<file path="config.mk">
export PLATFORM = ihp-sg13g2
export DESIGN_NAME = tracking_frame_tx
export DESIGN_NICKNAME = d
export VERILOG_FILES = /design/src/rtl/tracking_frame_pkg.sv /design/src/rtl/frame_byte_mux.sv /design/src/rtl/tracking_frame_tx.sv
export SDC_FILE = /design/constraint.sdc
export NUM_CORES = 1
export LEC_CHECK = 0
export BUFFER_PORTS_ARGS = -buffer_cell sg13g2_buf_2
export CAP_MARGIN = 20
export CORE_MARGIN = 22
export CORE_UTILIZATION = 45
export CTS_CLUSTER_SIZE = 4
export DETAILED_ROUTE_END_ITERATION = 8
export MAX_ROUTING_LAYER = Metal4
export PLACE_DENSITY = 0.62
export SLEW_MARGIN = 20
export SYNTH_ARGS = -nofsm -noshare
export SYNTH_HDL_FRONTEND = slang
export SYNTH_HIERARCHICAL = 1
export SYNTH_SLANG_ARGS = --single-unit
</file>
<file path="constraint.sdc">
create_clock -name system_clk -period 4.2 [get_ports system_clk]
set_clock_uncertainty 0.1 [all_clocks]
set_input_delay 0.21 -clock system_clk [delete_from_list [all_inputs] [get_ports system_clk]]
set_output_delay 0.21 -clock system_clk [all_outputs]
set_load 0.01 [all_outputs]
</file>
<file path="src/rtl/tracking_frame_pkg.sv">
// rtl/tracking_frame_pkg.sv - shared types and frame constants; TRACKING_FRAME_TX_RANGE_EN adds the range word
package tracking_frame_pkg;

    typedef enum logic [2:0] {
        ST_IDLE,
        ST_READ_REQ,
        ST_READ_WAIT,
        ST_SEND,
        ST_DONE
    } state_t;

    // Same encoding as the frame collector's error codes.
    typedef enum logic [1:0] {
        ERR_SUCCESS         = 2'd0,
        ERR_READ_TIMEOUT    = 2'd1,
        ERR_REQUEST_DROPPED = 2'd2
    } err_t;

    typedef enum logic [2:0] {
        MODE_NONE    = 3'd0,
        MODE_MCC     = 3'd1,
        MODE_RADAR   = 3'd2,
        MODE_MCR     = 3'd3,
        MODE_PROGRAM = 3'd4
    } mode_t;

    localparam logic [7:0] DEFAULT_HEADER_0 = 8'h55;
    localparam logic [7:0] DEFAULT_HEADER_1 = 8'hAA;
    localparam int HDR_BYTES  = 2;
    localparam int WORD_BYTES = 4;

`ifdef TRACKING_FRAME_TX_RANGE_EN
    localparam int NUM_WORDS = 3;
`else
    localparam int NUM_WORDS = 2;
`endif

    // headers + mode + word bytes + status + checksum
    localparam int FRAME_LEN = HDR_BYTES + 1 + WORD_BYTES * NUM_WORDS + 2;
    localparam int WIDX_W    = $clog2(NUM_WORDS);

    function automatic logic [7:0] word_sum(input logic [31:0] w);
        return w[31:24] + w[23:16] + w[15:8] + w[7:0];
    endfunction

endpackage

</file>
<file path="src/rtl/frame_byte_mux.sv">
// rtl/frame_byte_mux.sv - selects the frame byte at a given index
module frame_byte_mux
    import tracking_frame_pkg::*;
#(
    parameter logic [7:0] HEADER_0 = DEFAULT_HEADER_0,
    parameter logic [7:0] HEADER_1 = DEFAULT_HEADER_1
) (
    input  logic [4:0]                  byte_idx,
    input  logic [7:0]                  mode,
    input  logic [7:0]                  status,
    input  logic [7:0]                  checksum,
    input  logic [NUM_WORDS-1:0][31:0]  words,
    output logic [7:0]                  frame_byte
);

    always_comb begin
        frame_byte = 8'h00;
        if (byte_idx == 5'd0) begin
            frame_byte = HEADER_0;
        end else if (byte_idx == 5'd1) begin
            frame_byte = HEADER_1;
        end else if (byte_idx == 5'd2) begin
            frame_byte = mode;
        end else if (byte_idx == 5'(FRAME_LEN - 2)) begin
            frame_byte = status;
        end else if (byte_idx == 5'(FRAME_LEN - 1)) begin
            frame_byte = checksum;
        end else begin
            // Word bytes follow the mode byte, most significant byte first.
            for (int w = 0; w < NUM_WORDS; w++) begin
                for (int b = 0; b < WORD_BYTES; b++) begin
                    if (byte_idx == 5'(3 + WORD_BYTES * w + b)) begin
                        frame_byte = words[w][8 * (3 - b) +: 8];
                    end
                end
            end
        end
    end

endmodule

</file>
<file path="src/rtl/tracking_frame_tx.sv">
// rtl/tracking_frame_tx.sv - reads tracking words from BRAM and sends a checksummed UART frame (TRACKING_FRAME_TX_RANGE_EN)
module tracking_frame_tx
    import tracking_frame_pkg::*;
#(
    parameter logic [7:0] HEADER_0     = DEFAULT_HEADER_0,
    parameter logic [7:0] HEADER_1     = DEFAULT_HEADER_1,
    parameter logic [9:0] ADDR_AZ      = 10'd14,
    parameter logic [9:0] ADDR_EL      = 10'd15,
    parameter logic [9:0] ADDR_RANGE   = 10'd6,
    parameter int         READ_TIMEOUT = 8
) (
    input  logic        system_clk,
    input  logic        reset,
    input  logic        send_request,
    input  logic [2:0]  tracking_mode,
    input  logic [7:0]  status_in,
    output logic        bram_read_run,
    output logic [9:0]  bram_addr,
    input  logic        bram_read_valid,
    input  logic [31:0] bram_rdata,
    output logic        tx_valid,
    input  logic        tx_ready,
    output logic [7:0]  tx_data,
    output logic        busy,
    output logic        frame_done,
    output logic [1:0]  tx_error_bit
);

    localparam logic [4:0]        LAST_BYTE = 5'(FRAME_LEN - 1);
    localparam logic [7:0]        WAIT_LAST = 8'(READ_TIMEOUT - 1);
    localparam logic [WIDX_W-1:0] LAST_WORD = WIDX_W'(NUM_WORDS - 1);

    state_t                    state, state_nxt;
    err_t                      err_q;
    logic [7:0]                mode_q, status_q, checksum_q, wait_cnt;
    logic [WIDX_W-1:0]         word_idx;
    logic [4:0]                byte_idx;
    logic [NUM_WORDS-1:0][31:0] words_q;
    logic [7:0]                frame_byte;

    always_comb begin
        state_nxt = state;
        case (state)
            ST_IDLE:      if (send_request) state_nxt = ST_READ_REQ;
            ST_READ_REQ:  state_nxt = ST_READ_WAIT;
            ST_READ_WAIT: begin
                if (bram_read_valid) begin
                    state_nxt = (word_idx == LAST_WORD) ? ST_SEND : ST_READ_REQ;
                end else if (wait_cnt == WAIT_LAST) begin
                    state_nxt = ST_IDLE;
                end
            end
            ST_SEND:      if (tx_ready && byte_idx == LAST_BYTE) state_nxt = ST_DONE;
            ST_DONE:      state_nxt = ST_IDLE;
            default:      state_nxt = ST_IDLE;
        endcase
    end

    always_ff @(posedge system_clk or negedge reset) begin
        if (!reset) begin
            state      <= ST_IDLE;
            err_q      <= ERR_SUCCESS;
            mode_q     <= 8'h00;
            status_q   <= 8'h00;
            checksum_q <= 8'h00;
            wait_cnt   <= 8'h00;
            word_idx   <= '0;
            byte_idx   <= 5'd0;
            words_q    <= '0;
        end else begin
            state <= state_nxt;
            case (state)
                ST_IDLE: begin
                    if (send_request) begin
                        mode_q     <= {5'b0, tracking_mode};
                        status_q   <= status_in;
                        word_idx   <= '0;
                        // Seed with mode + status; word bytes are added as they arrive.
                        checksum_q <= {5'b0, tracking_mode} + status_in;
                    end
                end
                ST_READ_REQ: wait_cnt <= 8'h00;
                ST_READ_WAIT: begin
                    if (bram_read_valid) begin
                        words_q[word_idx] <= bram_rdata;
                        checksum_q        <= checksum_q + word_sum(bram_rdata);
                        word_idx          <= word_idx + 1'b1;
                        byte_idx          <= 5'd0;
                    end else begin
                        wait_cnt <= wait_cnt + 8'd1;
                        if (wait_cnt == WAIT_LAST) err_q <= ERR_READ_TIMEOUT;
                    end
                end
                ST_SEND: if (tx_ready) byte_idx <= byte_idx + 5'd1;
                ST_DONE: err_q <= ERR_SUCCESS;
                default: ;
            endcase
            // A request during DONE is still a dropped request, so this overrides the clear.
            if (send_request && state != ST_IDLE) err_q <= ERR_REQUEST_DROPPED;
        end
    end

    frame_byte_mux #(
        .HEADER_0 (HEADER_0),
        .HEADER_1 (HEADER_1)
    ) u_mux (
        .byte_idx   (byte_idx),
        .mode       (mode_q),
        .status     (status_q),
        .checksum   (checksum_q),
        .words      (words_q),
        .frame_byte (frame_byte)
    );

    always_comb begin
        bram_addr = 10'd0;
        if (state == ST_READ_REQ || state == ST_READ_WAIT) begin
            if (word_idx == '0)                 bram_addr = ADDR_AZ;
            else if (word_idx == WIDX_W'(1))    bram_addr = ADDR_EL;
            else                                bram_addr = ADDR_RANGE;
        end
    end

    assign bram_read_run = (state == ST_READ_REQ);
    assign tx_valid      = (state == ST_SEND);
    assign tx_data       = (state == ST_SEND) ? frame_byte : 8'h00;
    assign busy          = (state == ST_READ_REQ) || (state == ST_READ_WAIT) || (state == ST_SEND);
    assign frame_done    = (state == ST_DONE);
    assign tx_error_bit  = err_q;

endmodule

</file>
==> impl_metrics.toml, run 1 <==
[floorplanning]
core.rowCount = 43
dieArea_mm2 = 0.0432
start_util_pct = 45.4
die_h_um = 208
dieWidth_um = 208
tap-cell-count = 0
ios = 72
core-area_mm2 = 0.0266

[layout]
area.growth.synth_to_final_pct = 11.4
diodes = 0
layout-drive-gt1-share_pct = 11.4
nFillCells = 1554
finish.net_count = 883
final_cells = 843
fin_area_mm2 = 0.0135

[sta]
setup_tns_ns = 0
timing.fmax_mhz = 457
worst_slew_margin_rel_pct = 82.1
grt_setup_unrepaired = "false"
finalHoldViolations = 0
setup_viol = 0
setup_slack_ns = 2.01
post-route-period-util_pct = 52.2
period_needed_ns = 2.19
slew_violations = 0
worst_pin_slew_ns = 0.448
drv_fanout = 1

[logic_synthesis]
ys.flop_type = "dfrbpq_1"
synthCells = 728
yosysMostFrequentCell = "dfrbpq_1"
yosys_warnings = 4
ys_types = 38
synthesis.area_mm2 = 0.0121
synth_area_leader_cell = "dfrbpq_1"
ys_ff_latch = 102
syn_area_per_cell_um2 = 16.6
ys_top_cells_by_area = "dfrbpq_1 41%, mux2_1 14%, xnor2_1 5.3%, o21ai_1 4.1%, nor2_1 3.7%"
synth-seq-area-share_pct = 41.4
synth_top_area_share_pct = 41.4
synth_commonest_cells = "102 x dfrbpq_1, 91 x mux2_1, 61 x nor2_1"

[grt]
grt_pass1_vias = 5624
grt_max_degree = 17
grt_first_pass_wirelength_um = 38700
track_usage_pct = 11.1
antenna_found_initial = 0
grt_overflow = 0

[setup_path]
worstPathArrival_ns = 1.88
crit_fanout = 8
endpoint_kind = "output pin"
startpoint = "byte_idx[0]"
critical_path_class = "flip-flop to output pin"
r2r-start = "state[2]"
cp.required_ns = 3.89
critPathLaunchType = "flip-flop"

[placement]
placement.cell_area_mm2 = 0.0124
port_buffers = 65
place_ws_ns = 1.86
dp.cells = 803
gp_congestion = 0.629
dp_hpwl_um = 20300

[drt]
drt_first_pass_iters = 6
routed_wl_um = 25300
wl_per_cell_um = 30.0
dr.first_iter.drc_count = 280
drc_errors = 0
antenna_left = 0
viasPerCell = 6.63
vias = 5589

[power_and_ir_drop]
comb_power_share_pct = 31.9
leakagePower_nw = 895
powerDensity_mw_per_mm2 = 327
p_seq_share_pct = 48.3
clockPowerShare_pct = 19.8
power.internal_mw = 3.17
peakVddDrop_mv = 4.09
p_switching_mw = 1.22
sw_frac_of_total_pct = 27.8

[clock_tree]
cts_setup_buffers = 0
root_buffer = "buf_8"
cts_buffers = 17
cts_max_path_buffers = 2
cts_hold_buf = 3
insertion_delay_ns = 0.30
clk_pin_slew_ns = 0.03
h-tree-depth = 4
clock_sinks = 102
tritoncts = "done"
postCtsResizedCells = 0

[min_path]
min_from = "tx_ready"
hp-class = "input port to flip-flop"

[run_status]
violations = "max-fanout violations"
status = "complete, but fails checks"

[job]
maxCapViolCount = 0
[final timing paths]
path                       slack [ns]               to  depth (start not counted)
min reg2reg                      0.19  tx_error_bit[0]                          2
min                              0.03      byte_idx[1]                          3
max                              2.01       tx_data[3]                          9
min in group asynchronous        0.39      wait_cnt[5]                          2
max reg2reg                      2.14       words_q[5]                          7
max in group asynchronous        2.57      words_q[59]                          6
[critical path, stage by stage (launching register included)]
cell      delay [ns]
dfrbpq_1        0.23
buf_1           0.18
buf_1           0.17
buf_1           0.21
mux2_1          0.21
a221oi_1        0.16
or3_1           0.11
nand4_1         0.10
and2_1          0.11
buf_2           0.09
[flip-flops by register name (all words and copies together), names as in the netlist]
name,cells
byte_idx,5
checksum_q,8
mode_q,3
state,3
status_q,8
tx_error_bit,2
wait_cnt,8
word_idx,1
words_q,64
[through the flow]
stage	power, mW	util, %	hold WS (ns)
2_1_floorplan	3.15	-	0.171
3_3_place_gp	3.50	46.8	0.183
3_5_place_dp	3.53	46.8	0.185
4_1_cts	4.41	50.0	0.000186
5_1_grt	4.64	50.6	0.00330
6_report	4.40	50.6	0.0251
[per-layer routing]
layer	routed length (um)	part of all wire, %	global-route usage (%)
Metal4	938	3.7	0.198
Metal3	11100	44	12.7
Metal5	0	0	-
Metal2	13300	52	19.8
[power groups by stage]
stage,Combinational (mW),Sequential [mW],Clock (mW)
global route,1.55,2.17,0.916
global placement,1.36,2.14,0
floorplan,1.13,2.03,0
detailed placement,1.39,2.15,0
CTS,1.40,2.14,0.881
finish,1.40,2.13,0.870
[cell families after synthesis]
logic type / count (synthesis) / synth area share [%]
simple gates: 250 / 18.4
compound gates: 153 / 12.9
flops: 102 / 41.4
mux: 93 / 14.0
buf+inv: 73 / 6.59
xor+xnor: 56 / 6.73
other cells: 1 / 0.0601
[cell type report]
type / instances / area [um2] / share of cell area [%]
multi-input cells: 552 / 6280 / 46.7
clock buffers: 17 / 749 / 5.57
tie cells: 11 / 79.8 / 0.593
flip-flops and latches: 102 / 5000 / 37.1
inverters: 18 / 98.0 / 0.728
repair buffers: 133 / 1200 / 8.92
clock inverters: 10 / 54.4 / 0.404
[cells in the final DEF, fill, tap and decap left out]
cell type / instances
a21o_1: 11
a21oi_1: 47
a21oi_2: 1
a221oi_1: 14
a22oi_1: 25
and2_1: 33
and2_2: 1
and3_1: 5
and4_1: 1
buf_1: 55
buf_16: 16
buf_2: 65
buf_8: 1
dfrbpq_1: 102
dlygate4sd3_1: 13
inv_1: 28
mux2_1: 91
mux2_2: 2
nand2_1: 38
nand2_2: 1
nand2b_1: 13
nand2b_2: 2
nand3_1: 28
nand3b_1: 6
nand4_1: 12
nor2_1: 61
nor2b_1: 9
nor2b_2: 4
nor3_1: 16
nor4_1: 3
o21ai_1: 55
or2_1: 8
or2_2: 3
or3_1: 3
or4_1: 3
tielo: 11
xnor2_1: 44
xor2_1: 12
(Power assumes the default switching activity.)
==> run 2, diff against run 1 <==
--- a/config.mk
+++ b/config.mk
@@ -12,7 +12,7 @@
 export CTS_CLUSTER_SIZE = 4
 export DETAILED_ROUTE_END_ITERATION = 8
 export MAX_ROUTING_LAYER = Metal4
-export PLACE_DENSITY = 0.62
+export PLACE_DENSITY = 0.65
 export SLEW_MARGIN = 20
 export SYNTH_ARGS = -nofsm -noshare
 export SYNTH_HDL_FRONTEND = slang
==> constraint.sdc (replaced) <==
create_clock -name system_clk -period 1.8 [get_ports system_clk]
set_clock_uncertainty 0.1 [all_clocks]
set_input_delay 0.09 -clock system_clk [delete_from_list [all_inputs] [get_ports system_clk]]
set_output_delay 0.09 -clock system_clk [all_outputs]
set_load 0.01 [all_outputs]
==> run 2 against run 1 <==
The run ends with max-fanout violations, negative setup slack unresolved. Register-to-register slack got worse by 2.1 ns. Routed wire length increased by 8.4%. Flip-flop and latch count unchanged. Die area unchanged. Utilization increased by 5.7 points. Clock-buffer cell count unchanged. Combinational power increased to 2.7 times the previous value. Critical path type is now input port to flip-flop.
==> impl_metrics.toml, run 2 (same netlist as run 1, synthesis figures left out) <==
[min_path]
hold_depth = 3
hold_end = "words_q[12]"
min_from = "bram_rdata[12]"
hp-class = "input port to flip-flop"

[power_and_ir_drop]
peakVddDrop_mv = 17.7
clockPowerShare_pct = 19.0
p_seq_share_pct = 46.3
comb_power_share_pct = 34.7
p_total_mw = 10.7
sw_frac_of_total_pct = 27.9
leakagePower_nw = 830
p_switching_mw = 2.99
powerDensity_mw_per_mm2 = 715
power.internal_mw = 7.72

[setup_path]
cp.required_ns = 1.88
cp_slowest_cell = "dlygate4sd3_1"
slowest_delay_ns = 0.37
worstRegToRegCells = 12
cp_cell_sequence = "buf_2, dlygate4sd3_1, buf_1, a21oi_1, nor2_2, xnor2_1, xnor2_1, buf_1, nor2_1, nand3_1, a221oi_1, buf_1, o21ai_1, nand3_1"
r2r-start = "checksum_q[0]"
critPathLaunchType = "input port"
endpoint_kind = "flip-flop"
critical_path_class = "input port to flip-flop"
critPathMostFrequentCell = "buf_1"
crit_fanout = 5
worstPathArrival_ns = 1.89
timing.rr.end = "checksum_q[6]"
r2r_slack_ns = 0.02

[sta]
setup_tns_ns = -0.0158
timing.fmax_mhz = 551
worst_pin_slew_ns = 0.314
drv_fanout = 1
post-route-period-util_pct = 101
setup_viol = 2
worst_slew_margin_rel_pct = 87.5
period_needed_ns = 1.81
finalHoldViolations = 0
slew_violations = 0
grt_setup_unrepaired = "true"
setup_slack_ns = -0.0146

[clock_tree]
h-tree-depth = 4
cts_buffers = 17
clk_pin_slew_ns = 0.03
tritoncts = "done"
root_buffer = "buf_8"
cts_max_path_buffers = 2
clock_sinks = 102
insertion_delay_ns = 0.30

[layout]
layout_commonest_cell = "buf_1"
diodes = 0
nFillCells = 1455
largest_reg_flops = 64
top_register = "words_q"
multi_input_area_mm2 = 0.00632
layout-drive-gt1-share_pct = 13.9
seq_area_mm2 = 0.00501
finish.net_count = 1014
area.growth.synth_to_final_pct = 24.0
mostFrequentLayoutCells = "129 x buf_1, 97 x dfrbpq_1, 91 x mux2_1, 77 x buf_2, 59 x nor2_1"

[drt]
vias = 6077
wl_per_cell_um = 28.2
wl_metal2_um = 14400
dr.first_iter.drc_count = 359
viasPerCell = 6.24
routed_wl_um = 27500
dr_wl_metal4_um = 1290
drc_errors = 0
antenna_left = 0
wl_metal3_um = 11800
drt_first_pass_iters = 5

[placement]
gp_congestion = 0.647
port_buffers = 65
dp_hpwl_um = 21900

[grt]
antenna_found_initial = 0
grt_pass1_vias = 6223
grt_overflow = 0
grt_max_degree = 17
grt_first_pass_wirelength_um = 42600
track_usage_pct = 12.0

[job]
maxCapViolCount = 0

[floorplanning]
start_util_pct = 45.4
tap-cell-count = 0
dieWidth_um = 208
die_h_um = 208
core-area_mm2 = 0.0266
core.rowCount = 43
ios = 72
dieArea_mm2 = 0.0432

[run_status]
status = "complete, but fails checks"
violations = "max-fanout violations, negative setup slack"
==> run 2: cell types whose count changed in the layout (fill, tap and decap cells not counted), moves of 2 or more <==
cell,previous run,this run
buf_1,55,129
dlygate4sd3_1,13,44
buf_2,65,77
buf_8,1,11
dfrbpq_1,102,97
dfrbpq_2,0,5
buf_4,0,3
nor2_1,61,59
nor2_2,0,2
==> run 2: how the worst max path moves through the flow <==
| stage | from | endpoint | slack, ns | depth (start not counted) |
|---|---|---|---|---|
| CTS | byte_idx[4] | tx_data[0] | 0.0009 | 7 |
| finish | bram_rdata[4] | checksum_q[6] | -0.01 | 14 |
| floorplan | bram_rdata[16] | checksum_q[6] | -0.11 | 13 |
| global placement | bram_rdata[11] | checksum_q[6] | -0.20 | 13 |
| global route | bram_rdata[19] | checksum_q[7] | -0.16 | 14 |
| detailed placement | bram_rdata[11] | checksum_q[6] | -0.31 | 13 |
==> run 2: critical path, delay by kind of cell <==
family                    cells  cell delay [ns]
and+or+nand+nor               4             0.38
xor gates and xnor gates      2             0.27
AOI/OAI and AO/OA             3             0.36
buffers and inverters         5             0.80
==> run 2: layer usage <==
metal   share of wire [%]  vias to the layer above  global-route usage [%]
Metal1                  -                     3112                       -
Metal2                 52                     2772                    21.8
Metal3                 43                      193                    13.3
Metal4                4.7                        0                   0.406
Metal5                  0                        -                       -
==> run 2: cell type report <==
type | instances | share of cell area, %
clock buffer | 17 | 5.00
clock inverter | 10 | 0.363
inverter | 18 | 0.654
multi-input combinational | 552 | 42.2
sequential | 102 | 33.4
tie | 11 | 0.533
timing repair buffer | 264 | 17.9
==> run 2: power by group through the flow <==
stage          Combinational, mW  Clock, mW  Sequential [mW]
2_1_floorplan               2.63          0             4.74
6_report                    3.72       2.03             4.96
4_1_cts                     3.64       2.06             4.97
5_1_grt                     4.07       2.15             5.06
3_5_place_dp                3.52          0             4.99
3_3_place_gp                3.43          0             4.97
==> run 2: metrics by stage <==
| step | std cells | hold slack, ns | instance area (um2) | util, % | setup slack, ns |
|---|---|---|---|---|---|
| 2_1_floorplan | 738 | 0.0841 | 12200 | - | -0.108 |
| 3_3_place_gp | 888 | 0.172 | 13200 | 49.6 | -0.201 |
| 3_5_place_dp | 888 | 0.186 | 13200 | 49.6 | -0.311 |
| 4_1_cts | 961 | 0.000399 | 14700 | 55.4 | 0.000880 |
| 5_1_grt | 974 | 0.00906 | 15000 | 56.3 | -0.160 |
| 6_report | 974 | 0.00437 | 15000 | 56.3 | -0.0146 |
==> run 2: what timing repair did <==
| action | CTS | global route |
|---|---|---|
| setup buffers | 3 | 12 |
| pin swaps | 5 | 28 |
| hold buffers | 43 | 1 |
| endpoints found under the hold margin | 72 | 2 |
| setup endpoints to repair | 5 | 12 |
| gates resized for setup | 4 | 27 |
==> run 3, diff against run 2 <==
--- a/config.mk
+++ b/config.mk
@@ -13,8 +13,8 @@
 export DETAILED_ROUTE_END_ITERATION = 8
 export MAX_ROUTING_LAYER = Metal4
 export PLACE_DENSITY = 0.65
+export REMOVE_ABC_BUFFERS = 1
 export SLEW_MARGIN = 20
 export SYNTH_ARGS = -nofsm -noshare
 export SYNTH_HDL_FRONTEND = slang
-export SYNTH_HIERARCHICAL = 1
 export SYNTH_SLANG_ARGS = --single-unit
==> run 3 against run 2 <==
The run ends with max-fanout violations unresolved. Sequential share of layout area increased by 1.9 points. Via count down 5.3%. Global-route usage fell by 0.51 points. Total power down 5.7%. Highest routed layer unchanged.
==> impl_metrics.toml, run 3 <==
[run_status]
status = "complete, but fails checks"
violations = "max-fanout violations"

[floorplanning]
ios = 72
dieWidth_um = 202
tap-cell-count = 0
die_h_um = 202
dieArea_mm2 = 0.0409
core-area_mm2 = 0.0245
core.rowCount = 41
start_util_pct = 46.1

[logic_synthesis]
ys.flop_type = "dfrbpq_1"
synthesis.area_mm2 = 0.0113
ys_ff_latch = 102
synth_commonest_cells = "102 x dfrbpq_1, 74 x mux2_1, 54 x nor2_1"
synth_top_area_share_pct = 44.3
yosysMostFrequentCell = "dfrbpq_1"
synth_area_leader_cell = "dfrbpq_1"
syn_area_per_cell_um2 = 16.6
yosys_warnings = 1
ys_top_cells_by_area = "dfrbpq_1 44%, mux2_1 12%, xnor2_1 5.9%, a22oi_1 3.7%, o21ai_1 3.5%"
ys_types = 31
synth-seq-area-share_pct = 44.3
synthCells = 680

[setup_path]
endpoint_kind = "flip-flop"
r2r_slack_ns = 0.13
timing.rr.end = "checksum_q[5]"
crit_end = "checksum_q[7]"
critical_path_class = "input port to flip-flop"
crit_fanout = 7
cp_cell_sequence = "dlygate4sd3_1, buf_4, xor2_1, xnor2_1, xnor2_1, o21ai_1, a21oi_1, xnor2_1, xnor2_1, buf_1, or4_1, nand3_1"
slowest_delay_ns = 0.35
worstPathArrival_ns = 1.81
critPathMostFrequentCell = "xnor2_1"
cp_slowest_cell = "dlygate4sd3_1"
critPathLaunchType = "input port"
r2r-start = "checksum_q[0]"
cp.required_ns = 1.87
worstRegToRegCells = 10
startpoint = "bram_rdata[22]"

[drt]
wl_metal3_um = 11500
dr_wl_metal4_um = 825
wl_per_cell_um = 28.5
routed_wl_um = 25700
antenna_left = 0
drt_first_pass_iters = 5
top_layer = "Metal4"
viasPerCell = 6.38
drc_errors = 0
dr.first_iter.drc_count = 341
wl_metal2_um = 13400
vias = 5756

[clock_tree]
tritoncts = "done"
cts_buffers = 17
h-tree-depth = 4
cts_max_path_buffers = 2
clk_pin_slew_ns = 0.03
root_buffer = "buf_8"
insertion_delay_ns = 0.29
clock_sinks = 102

[layout]
mostFrequentLayoutCells = "108 x buf_1, 99 x dfrbpq_1, 86 x buf_2, 74 x mux2_1, 50 x nor2_1"
top_register = "words_q"
largest_reg_flops = 64
nFillCells = 1317
finish.net_count = 942
layout-drive-gt1-share_pct = 14.9
seq_area_mm2 = 0.00500
diodes = 0
multi_input_area_mm2 = 0.00585
area.growth.synth_to_final_pct = 25.6
final_cells = 902
layout_commonest_cell = "buf_1"

[sta]
timing.fmax_mhz = 575
worst_pin_slew_ns = 0.353
setup_tns_ns = 0
drv_fanout = 1
finalHoldViolations = 0
period_needed_ns = 1.74
setup_slack_ns = 0.0606
timing.hold.ws_ns = 0.0207
post-route-period-util_pct = 96.6
slew_violations = 0
worst_slew_margin_rel_pct = 85.9
setup_viol = 0

[grt]
antenna_found_initial = 0
grt_first_pass_wirelength_um = 39500
grt_pass1_vias = 5849
grt_overflow = 0
grt_max_degree = 17
track_usage_pct = 11.5

[power_and_ir_drop]
powerDensity_mw_per_mm2 = 713
p_seq_share_pct = 49.1
comb_power_share_pct = 30.9
power.internal_mw = 7.39
p_switching_mw = 2.72
leakagePower_nw = 741
peakVddDrop_mv = 10.5
sw_frac_of_total_pct = 26.9
clockPowerShare_pct = 20.1

[min_path]
hp-class = "input port to flip-flop"

[placement]
gp_congestion = 0.686
port_buffers = 65
dp_hpwl_um = 20000
dp.cells = 816
place_ws_ns = -0.208

[job]
maxCapViolCount = 0
run 3: how the worst min path moves through the flow:
stage	end	slack [ns]	depth (start not counted)	startpoint
floorplan	tx_error_bit[0]	0.08	1	send_request
global placement	words_q[30]	0.18	2	words_q[30]
detailed placement	words_q[30]	0.18	2	words_q[30]
CTS	words_q[33]	0.008	3	bram_rdata[1]
global route	words_q[1]	0.01	3	bram_rdata[1]
finish	words_q[33]	0.02	3	bram_rdata[1]
run 3: timing repair:
action | 4_1_cts | 5_1_grt
setup buffers | 0 | 19
setup endpoints to repair | 8 | 11
hold buffers | 42 | 0
gates cloned | 0 | 0
pin swaps | 0 | 31
gates resized for setup | 10 | 36
hold endpoints to repair | 73 | 0
run 3: per-stage QoR:
| step | utilization (%) | power (mW) | instance area, um2 |
|---|---|---|---|
| 6_report | 57.9 | 10.1 | 14200 |
| 5_1_grt | 57.9 | 10.6 | 14200 |
| 4_1_cts | 56.7 | 9.98 | 13900 |
| 3_5_place_dp | 50.5 | 7.86 | 12300 |
| 3_3_place_gp | 50.5 | 7.77 | 12300 |
| 2_1_floorplan | - | 6.78 | 10900 |
run 3: power groups by stage:
| stage | sequential, mW | combinational [mW] | clock, mW |
|---|---|---|---|
| 2_1_floorplan | 4.78 | 2.01 | 0 |
| 3_3_place_gp | 4.97 | 2.81 | 0 |
| 3_5_place_dp | 4.98 | 2.88 | 0 |
| 4_1_cts | 4.97 | 2.96 | 2.05 |
| 5_1_grt | 5.04 | 3.40 | 2.14 |
| 6_report | 4.96 | 3.12 | 2.03 |
run 3: kinds of logic (layout without fill, tap and decap cells):
kind of cell    after synthesis  count (layout)  share of synthesized area [%]
xor+xnor                     64              64                           8.24
mux                          74              74                           11.9
other cells                   1               6                         0.0644
flops                       102             102                           44.3
simple gates                238             238                           18.6
buf+inv                      69             286                           4.70
compound gates              132             132                           12.2
run 3: worst max-delay path, delay by kind of cell:
family | cells | cell delay [ns]
AO/OA/AOI/OAI | 2 | 0.20
XOR/XNOR | 5 | 0.70
buffers and inverters | 3 | 0.57
AND/OR/NAND/NOR | 2 | 0.25
run 3: area by class of cell:
cell class / instances / share of cell area [%]
flip-flops and latches: 102 / 35.3
repair buffers: 244 / 16.8
clock buffers: 17 / 5.29
clock inverters: 10 / 0.384
multi-input cells: 508 / 41.3
tie cells: 6 / 0.307
inverters: 15 / 0.576
run 3: routing by layer:
layer / vias to the layer above / global-route usage, %
Metal5: - / -
Metal4: 0 / 0.118
Metal3: 161 / 13.3
Metal2: 2686 / 20.4
Metal1: 2909 / -
